[src/rtl/wr_fifo_burst_reader.sv]
// Read-side drain engine for the frame write FIFO: waits for a full burst of data,
// issues one address request, then streams the burst through a 2-entry skid buffer.
module wr_fifo_burst_reader #(
   parameter int c_DATA_WIDTH  = 32,
   parameter int c_LEVEL_WIDTH = 11,
   parameter int c_ADDR_WIDTH  = 28,
   parameter int c_BURST_LEN   = 16
) (
   input  logic                     rd_clk,
   input  logic                     rd_rst,
   input  logic                     enable,
   input  logic [c_ADDR_WIDTH-1:0]  cfg_base_addr,
   input  logic [c_ADDR_WIDTH-1:0]  cfg_frame_beats,
   output logic                     fifo_rd_en,
   input  logic [c_DATA_WIDTH-1:0]  fifo_rd_data,
   input  logic                     fifo_rd_empty,
   input  logic [c_LEVEL_WIDTH-1:0] fifo_rd_water_level,
   output logic [c_ADDR_WIDTH-1:0]  aw_addr,
   output logic [7:0]               aw_len,
   output logic                     aw_valid,
   input  logic                     aw_ready,
   output logic [c_DATA_WIDTH-1:0]  w_data,
   output logic                     w_valid,
   input  logic                     w_ready,
   output logic                     w_last,
   output logic                     busy,
   output logic                     frame_done
);

   localparam logic [c_ADDR_WIDTH-1:0]  c_BURST_BYTES = c_ADDR_WIDTH'(c_BURST_LEN * (c_DATA_WIDTH / 8));
   localparam logic [c_ADDR_WIDTH-1:0]  c_BURST_BEATS = c_ADDR_WIDTH'(c_BURST_LEN);
   localparam logic [c_LEVEL_WIDTH-1:0] c_LEVEL_MIN   = c_LEVEL_WIDTH'(c_BURST_LEN);
   localparam logic [7:0]               c_LAST_IDX    = 8'(c_BURST_LEN - 1);
   localparam logic [8:0]               c_READS       = 9'(c_BURST_LEN);

   typedef enum logic [1:0] {IDLE, WAIT_LEVEL, ADDR, DATA} state_t;

   state_t                    state, state_next;
   logic [c_ADDR_WIDTH-1:0]   addr;
   logic [c_ADDR_WIDTH-1:0]   remaining;
   logic [c_ADDR_WIDTH-1:0]   remaining_after;
   logic [8:0]                reads_left;
   logic [7:0]                beat_idx;
   logic                      inflight;
   logic [c_DATA_WIDTH-1:0]   skid_mem [0:1];
   logic                      skid_wr_ptr;
   logic                      skid_rd_ptr;
   logic [1:0]                skid_count;
   logic [2:0]                skid_occ;
   logic                      pop;
   logic                      last_beat;
   logic                      level_ok;
   logic                      frame_end;

   assign aw_len          = c_LAST_IDX;
   assign aw_addr         = addr;
   assign aw_valid        = (state == ADDR);
   assign busy            = (state != IDLE);
   assign w_valid         = (state == DATA) && (skid_count != 2'd0);
   assign w_data          = skid_mem[skid_rd_ptr];
   assign w_last          = w_valid && (beat_idx == c_LAST_IDX);
   assign pop             = w_valid & w_ready;
   assign last_beat       = pop & w_last;
   assign level_ok        = (fifo_rd_water_level >= c_LEVEL_MIN);
   assign remaining_after = remaining - c_BURST_BEATS;
   assign frame_end       = last_beat && (remaining_after == '0);

   // Counting the read already in flight keeps the two skid entries from ever overflowing.
   assign skid_occ   = {1'b0, skid_count} + {2'b00, inflight} - {2'b00, pop};
   assign fifo_rd_en = ((state == ADDR) || (state == DATA)) && (reads_left != 9'd0) &&
                       !fifo_rd_empty && (skid_occ < 3'd2);

   always_ff @(posedge rd_clk or posedge rd_rst) begin
      if (rd_rst) state <= IDLE;
      else        state <= state_next;
   end

   always_comb begin
      state_next = state;
      case (state)
         IDLE:       if (enable)    state_next = WAIT_LEVEL;
         WAIT_LEVEL: if (level_ok)  state_next = ADDR;
         ADDR:       if (aw_ready)  state_next = DATA;
         DATA:       if (last_beat) state_next = enable ? WAIT_LEVEL : IDLE;
         default:                   state_next = IDLE;
      endcase
   end

   // Frame bookkeeping: a finished frame with enable still high re-latches the config.
   always_ff @(posedge rd_clk or posedge rd_rst) begin
      if (rd_rst) begin
         addr       <= '0;
         remaining  <= '0;
         reads_left <= '0;
         beat_idx   <= '0;
         inflight   <= 1'b0;
         frame_done <= 1'b0;
      end else begin
         inflight   <= fifo_rd_en;
         frame_done <= frame_end;
         if (state == IDLE && enable) begin
            addr      <= cfg_base_addr;
            remaining <= cfg_frame_beats;
         end
         if (state == WAIT_LEVEL && level_ok) begin
            reads_left <= c_READS;
            beat_idx   <= '0;
         end else if (fifo_rd_en) begin
            reads_left <= reads_left - 9'd1;
         end
         if (pop) beat_idx <= beat_idx + 8'd1;
         if (last_beat) begin
            if (frame_end && enable) begin
               addr      <= cfg_base_addr;
               remaining <= cfg_frame_beats;
            end else begin
               addr      <= addr + c_BURST_BYTES;
               remaining <= remaining_after;
            end
         end
      end
   end

   always_ff @(posedge rd_clk or posedge rd_rst) begin
      if (rd_rst) begin
         skid_mem[0] <= '0;
         skid_mem[1] <= '0;
         skid_wr_ptr <= 1'b0;
         skid_rd_ptr <= 1'b0;
         skid_count  <= 2'd0;
      end else begin
         if (inflight) begin
            skid_mem[skid_wr_ptr] <= fifo_rd_data;
            skid_wr_ptr           <= ~skid_wr_ptr;
         end
         if (pop) skid_rd_ptr <= ~skid_rd_ptr;
         skid_count <= skid_occ[1:0];
      end
   end

endmodule
[config.mk]
export PLATFORM = ihp-sg13g2
export DESIGN_NAME = wr_fifo_burst_reader
export DESIGN_NICKNAME = d
export VERILOG_FILES = /design/src/rtl/wr_fifo_burst_reader.sv
export SDC_FILE = /design/constraint.sdc
export NUM_CORES = 1
export LEC_CHECK = 0
export BUFFER_PORTS_ARGS = -buffer_cell sg13g2_buf_2
export CELL_PAD_IN_SITES_DETAIL_PLACEMENT = 2
export CELL_PAD_IN_SITES_GLOBAL_PLACEMENT = 2
export CORE_MARGIN = 24
export CORE_UTILIZATION = 34
export DETAILED_ROUTE_END_ITERATION = 8
export PLACE_DENSITY_LB_ADDON = 0.1
export SYNTH_ARGS = -nofsm -noshare
export SYNTH_HDL_FRONTEND = slang
export SYNTH_SLANG_ARGS = --single-unit
[constraint.sdc]
create_clock -name rd_clk -period 2.9 [get_ports rd_clk]
set_input_delay 0.145 -clock rd_clk [delete_from_list [all_inputs] [get_ports rd_clk]]
set_output_delay 0.145 -clock rd_clk [all_outputs]
set_load 0.005 [all_outputs]
=== After elaboration in Yosys (flattened, before gate mapping) ===
Index checks and enable logic that the tools add are counted.

* Equality and inequality tests: 8
* Muxes and demuxes: 22
* $add $sub $neg: 6
* Reductions and logical operators: 21
* Bitwise gates (word level): 6
* Magnitude comparators: 5

{| class="wikitable"
|+ Operators by type and width
! kind !! number
|-
| two-way mux 28 bit || 6
|-
| two-way mux 32 bit || 4
|-
| bitwise mux 64 bit || 1
|-
| demux 32 bit (select 1 bit) || 1
|-
| adder 28 x 7 -> 28 bit, second input constant || 1
|-
| logical NOT 28 bit || 1
|-
| subtractor 28 x 5 -> 28 bit, second input constant || 1
|-
| two-way mux 9 bit || 2
|-
| two-way mux 8 bit || 2
|-
| >= comparator 11 x 5 -> 1 bit, second input constant || 1
|-
| logical AND 1 bit || 10
|-
| nonzero test 2 bit || 5
|-
| nonzero test 9 bit || 1
|-
| subtractor 9 x 1 -> 9 bit, second input constant || 1
|-
| adder 8 x 1 -> 8 bit, second input constant || 1
|-
| == test 8 x 4 -> 1 bit, second input constant || 1
|-
| two-way mux 2 bit || 4
|-
| case mux 2 bit (4 select lines) || 1
|-
| inequality test 2 bit, second input constant || 3
|-
| == test 2 bit, second input constant || 2
|-
| >= comparator 2 bit, second input constant || 2
|-
| NOT 1 -> 2 bit || 2
|-
| AND reduction 4 bit || 1
|-
| adder 2 x 1 -> 3 bit || 1
|-
| other kinds (11) || 13
|}

* Bits in registers: 145
* Input bits: 105
* Output and inout bits: 74
* Logic and storage cells: 80

=== Depth between registers and ports, before layout ===
* Depth after elaboration: 8
* Depth in mapped cells: 11
* Mapped depth without buffers: 6

=== Worst setup path before layout ===
Ideal clock, no wire load.

* Path kind: register -> register
* From: register remaining[4]
* To: register addr[0], in the netlist aw_addr[0]
* Path slack: 1,326 ps
* Setup time: 122 ps
* Path buffers: 5
* Cell stages (with the launch flop): 12
* Arrival time: 1,452 ps
* Cell sequence: dfrbpq_1 > buf_16 > nor4_2 > and4_1 > buf_8 > xnor2_1 > nand4_1 > buf_4 > nand2_2 > buf_8 > buf_16 > mux2_1

* Cells in the longest elaborated chain, start to end: 6

{| class="wikitable"
|+ Ends and longest elaborated chain
! what !! line !! source
|-
| from (decl) || 40 || <nowiki>logic [c_ADDR_WIDTH-1:0] remaining;</nowiki>
|-
| from (signal assigned) || 103 || <nowiki>remaining <= cfg_frame_beats;</nowiki>
|-
| from (signal assigned) || 115 || <nowiki>remaining <= cfg_frame_beats;</nowiki>
|-
| from (signal assigned) || 118 || <nowiki>remaining <= remaining_after;</nowiki>
|-
| subtractor 28 x 5 -> 28 bit || 65 || <nowiki>assign remaining_after = remaining - c_BURST_BEATS;</nowiki>
|-
| logical NOT 28 bit || 66 || <nowiki>assign frame_end = last_beat && (remaining_after == '0);</nowiki>
|-
| logical AND 1 bit || 66 ||
|-
| logical AND 1 bit || 113 || <nowiki>if (frame_end && enable) begin</nowiki>
|-
| two-way mux 28 bit || 113 ||
|-
| two-way mux 28 bit || 112 || <nowiki>if (last_beat) begin</nowiki>
|-
| to (signal assigned) || 102 || <nowiki>addr <= cfg_base_addr;</nowiki>
|-
| to (signal assigned) || 114 || <nowiki>addr <= cfg_base_addr;</nowiki>
|-
| to (signal assigned) || 117 || <nowiki>addr <= addr + c_BURST_BYTES;</nowiki>
|-
| to (decl) || 39 || <nowiki>logic [c_ADDR_WIDTH-1:0] addr;</nowiki>
|}

No other way between the ends.
A chain may end at the register's enable or synchronous reset.

=== Worst setup path after layout ===
* From: register remaining[15]
* To: register addr[10], in the netlist aw_addr[10]

The elaborated chain is that of the path after synthesis.

==> metrics.txt <==
Hold EP=remaining[26]; worst setup margin=approximately 0.65 ns; Final ANT Viol Nets=0; Vias=6377; HP Start=cfg_frame_beats[26]; Max-slew headroom=0.826; failing checks=fanout limit; first-pass GRT wire length=between 50 and 60 mm; Nets=1133; fin crit share=0.775; DP Wirelength=about 27 mm; share of cells above drive strength 1=0.216; Hold Path Class=in -> reg; Yosys top cell area share=0.525; Placer Congestion=about 0.56; top area cells in the synthesized netlist=dfrbpq_1 52%, mux2_1 15%, o21ai_1 4.0%, nor2_1 2.7%, buf_1 2.2%; starting density of the core=0.346; worst slack, placed=~0.66 ns; Hold Worst Slack=0.0316 ns; final WL=around 36 mm; Top Family by Delay on Critical Path=simple AND/OR/NAND/NOR gates; die height=about 250 µm; grt total ovfl=0; Synth Warn #=1; power density cells=~440 mW/mm²; initial antenna violation count=0; Crit Reg-Reg Endpoint=aw_addr[10]; status=finished, violations left; max-slew violation count=0; Clk pin slew, worst setup/hold paths=approximately 0.030 ns; Hold Vio Cnt, Final=0; CP bufs+invs=2; Worst path max stage delay=0.43 ns; min Tclk post-route=between 2 and 2.5 ns; clock root cell=buf_8; Max VDD drop=between 10000 and 15000 µV; Mapped Area=around 0.014 mm²; Worst Reg-to-Reg Cells=8; core box area=0.0392 mm²; TritonCTS Buffers=49; worst endpoint required time=3.13 ns; synth-to-layout area growth=32.0%; Post-Synthesis Cells=about 720; largest net degree at the start of global routing=17; starting DRC count in detailed routing=around 270; io pins=approximately 180; Crit-path slowest cell=nand4_1; final setup TNS=0 ns; wire length on Metal3=16.1 mm; Tap Count=0; worst skew pair latency=about 0.37 ns; distinct cell type count after synthesis=35; commonest cells after routing, fill and taps aside=167 x buf_2, 145 x dfrbpq_1, 109 x mux2_1; post-route cell area=around 0.018 mm²; clock sink count=145; prevailing post-synth register cell=dfrbpq_1; Die W=248 µm; DRC=0; die area=0.0613 mm²; commonest non-fill, non-tap cell in the layout=buf_2; WL Metal4=around 310 µm; worst flop-to-flop path startpoint=remaining[15]; vias in the first global route=between 7000 and 8000; Startpoint Class=flip-flop; sequential share of the synthesized area=0.525; R2R setup slack=around 0.65 ns; Max Clock Skew=about 0.0098 ns; row cnt=between 50 and 60; DRT Metal2 WL=between 15 and 20 mm; leak pwr=1.45 µW; critical-path maximum fanout=8; CP endpoint kind=flip-flop; WL/cell=between 30 and 40 µm; DR top layer=Metal4; Port Buf Inserts=between 150 and 200; max_cap viols=0; worst slew pin tran=0.435 ns; Final setup viols=0; fmax=around 450 MHz; Pre-antenna DRT Iters=4; cell chain of the critical path=nor4_1 > nand4_1 > nor4_1 > nand4_1 > buf_1 > buf_1 > a21oi_1 > a221oi_1; Vias per Instance=roughly 6; # H-tree levels=5; Crit Path Class=reg -> reg; RSZ-0062 raised after global routing=no; maximum buffer depth of the clock tree=3; max-fanout violation count=1; n_diodes=0; Avg Inst Size Synth=~19 µm²; total track usage=0.0777; Crit path arrival time=2.48 ns; dpl cell area=about 0.015 mm²; FILL cells=2428; Synth Register Bits=approximately 150; hold path depth=3; CTS resizes=0; CTS tree=built; area leader, netlist=dfrbpq_1
## per-layer routing
layer   vias to the layer above  global-route usage
Metal5                        -                   0
Metal4                        0            0.000352
Metal3                       34               0.124
Metal2                     3065               0.194
Metal1                     3278                   -
## repair_timing
action | 4_1_cts | 5_1_grt
endpoints found under the hold margin | 119 | 0
hold buffers | 87 | 0
setup buffers | 0 | 0
## tightest hold or removal path, delay by kind of cell
| family | cells | cell delay, ns |
|---|---|---|
| AND/OR/NAND/NOR | 1 | 0.08 |
| AO/OA/AOI/OAI | 1 | 0.07 |
| buffers and inverters | 1 | 0.06 |
## layout make-up
| cell class | count | area (µm²) | share of cell area |
|---|---|---|---|
| tie | 8 | 58.1 | 0.00325 |
| timing repair buffer | 316 | 3390 | 0.189 |
| multi-input combinational | 465 | 5520 | 0.308 |
| clock inverter | 15 | 81.6 | 0.00457 |
| inverter | 43 | 234 | 0.0131 |
| sequential | 145 | 7100 | 0.397 |
| clock buffer | 49 | 1500 | 0.0841 |
## sequential cells by signal, indices dropped and copies added, names as in the netlist
register	flops
inflight	1
beat_idx	8
remaining	28
aw_addr	28
skid_wr_ptr	1
skid_count	2
state	2
reads_left	9
skid_rd_ptr	1
frame_done	1
skid_mem	64
## worst max path at each step
stage | startpoint | end | slack [ns] | cells past startpoint
after floorplan | rd_rst | aw_addr[0] | 0.07 | 1
after global placement | remaining[15] | aw_addr[11] | 0.78 | 8
after detailed placement | remaining[15] | aw_addr[10] | 0.66 | 8
after CTS | remaining[15] | aw_addr[10] | 0.65 | 8
after global routing | remaining[15] | aw_addr[10] | 0.39 | 8
final | remaining[15] | aw_addr[10] | 0.65 | 8
## synthesized netlist by cell type, types with 2 or more instances
library cell and count:
dfrbpq_1 145, mux2_1 109, o21ai_1 60, nor2_1 51, inv_1 43, buf_1 41, nand3_1 32, nand2_1 31
a21oi_1 29, nor3_1 21, a221oi_1 18, nand4_1 14, a21o_1 13, nor4_1 11, and2_1 9, buf_2 9
nand2b_1 9, xnor2_1 9, a22oi_1 7, xor2_1 7, buf_4 6, nand3b_1 6, nor4_2 6, and4_1 5
buf_8 5, or2_1 5, and3_1 4, or3_1 3, buf_16 2, nor2_2 2, or4_1 2
## power breakdown
part	switching, µW	internal (µW)
clock network	744	1650
logic	720	980
registers	267	3500
## per-stage QoR
step	std cells	utilization	total power, µW
CTS	1041	0.457	7920
floorplan	724	-	4820
global placement	890	0.380	5340
finish	1041	0.457	7870
detailed placement	890	0.380	5430
global route	1041	0.457	8210
## cell families after synthesis
group	count (synthesis)	share of synthesized area
buf+inv	106	0.0671
mux	109	0.146
flops	145	0.525
xor+xnor	16	0.0171
other cells	2	0.00107
compound gates	127	0.0967
simple gates	213	0.147
Note: power is estimated with default switching activity, not from simulation.
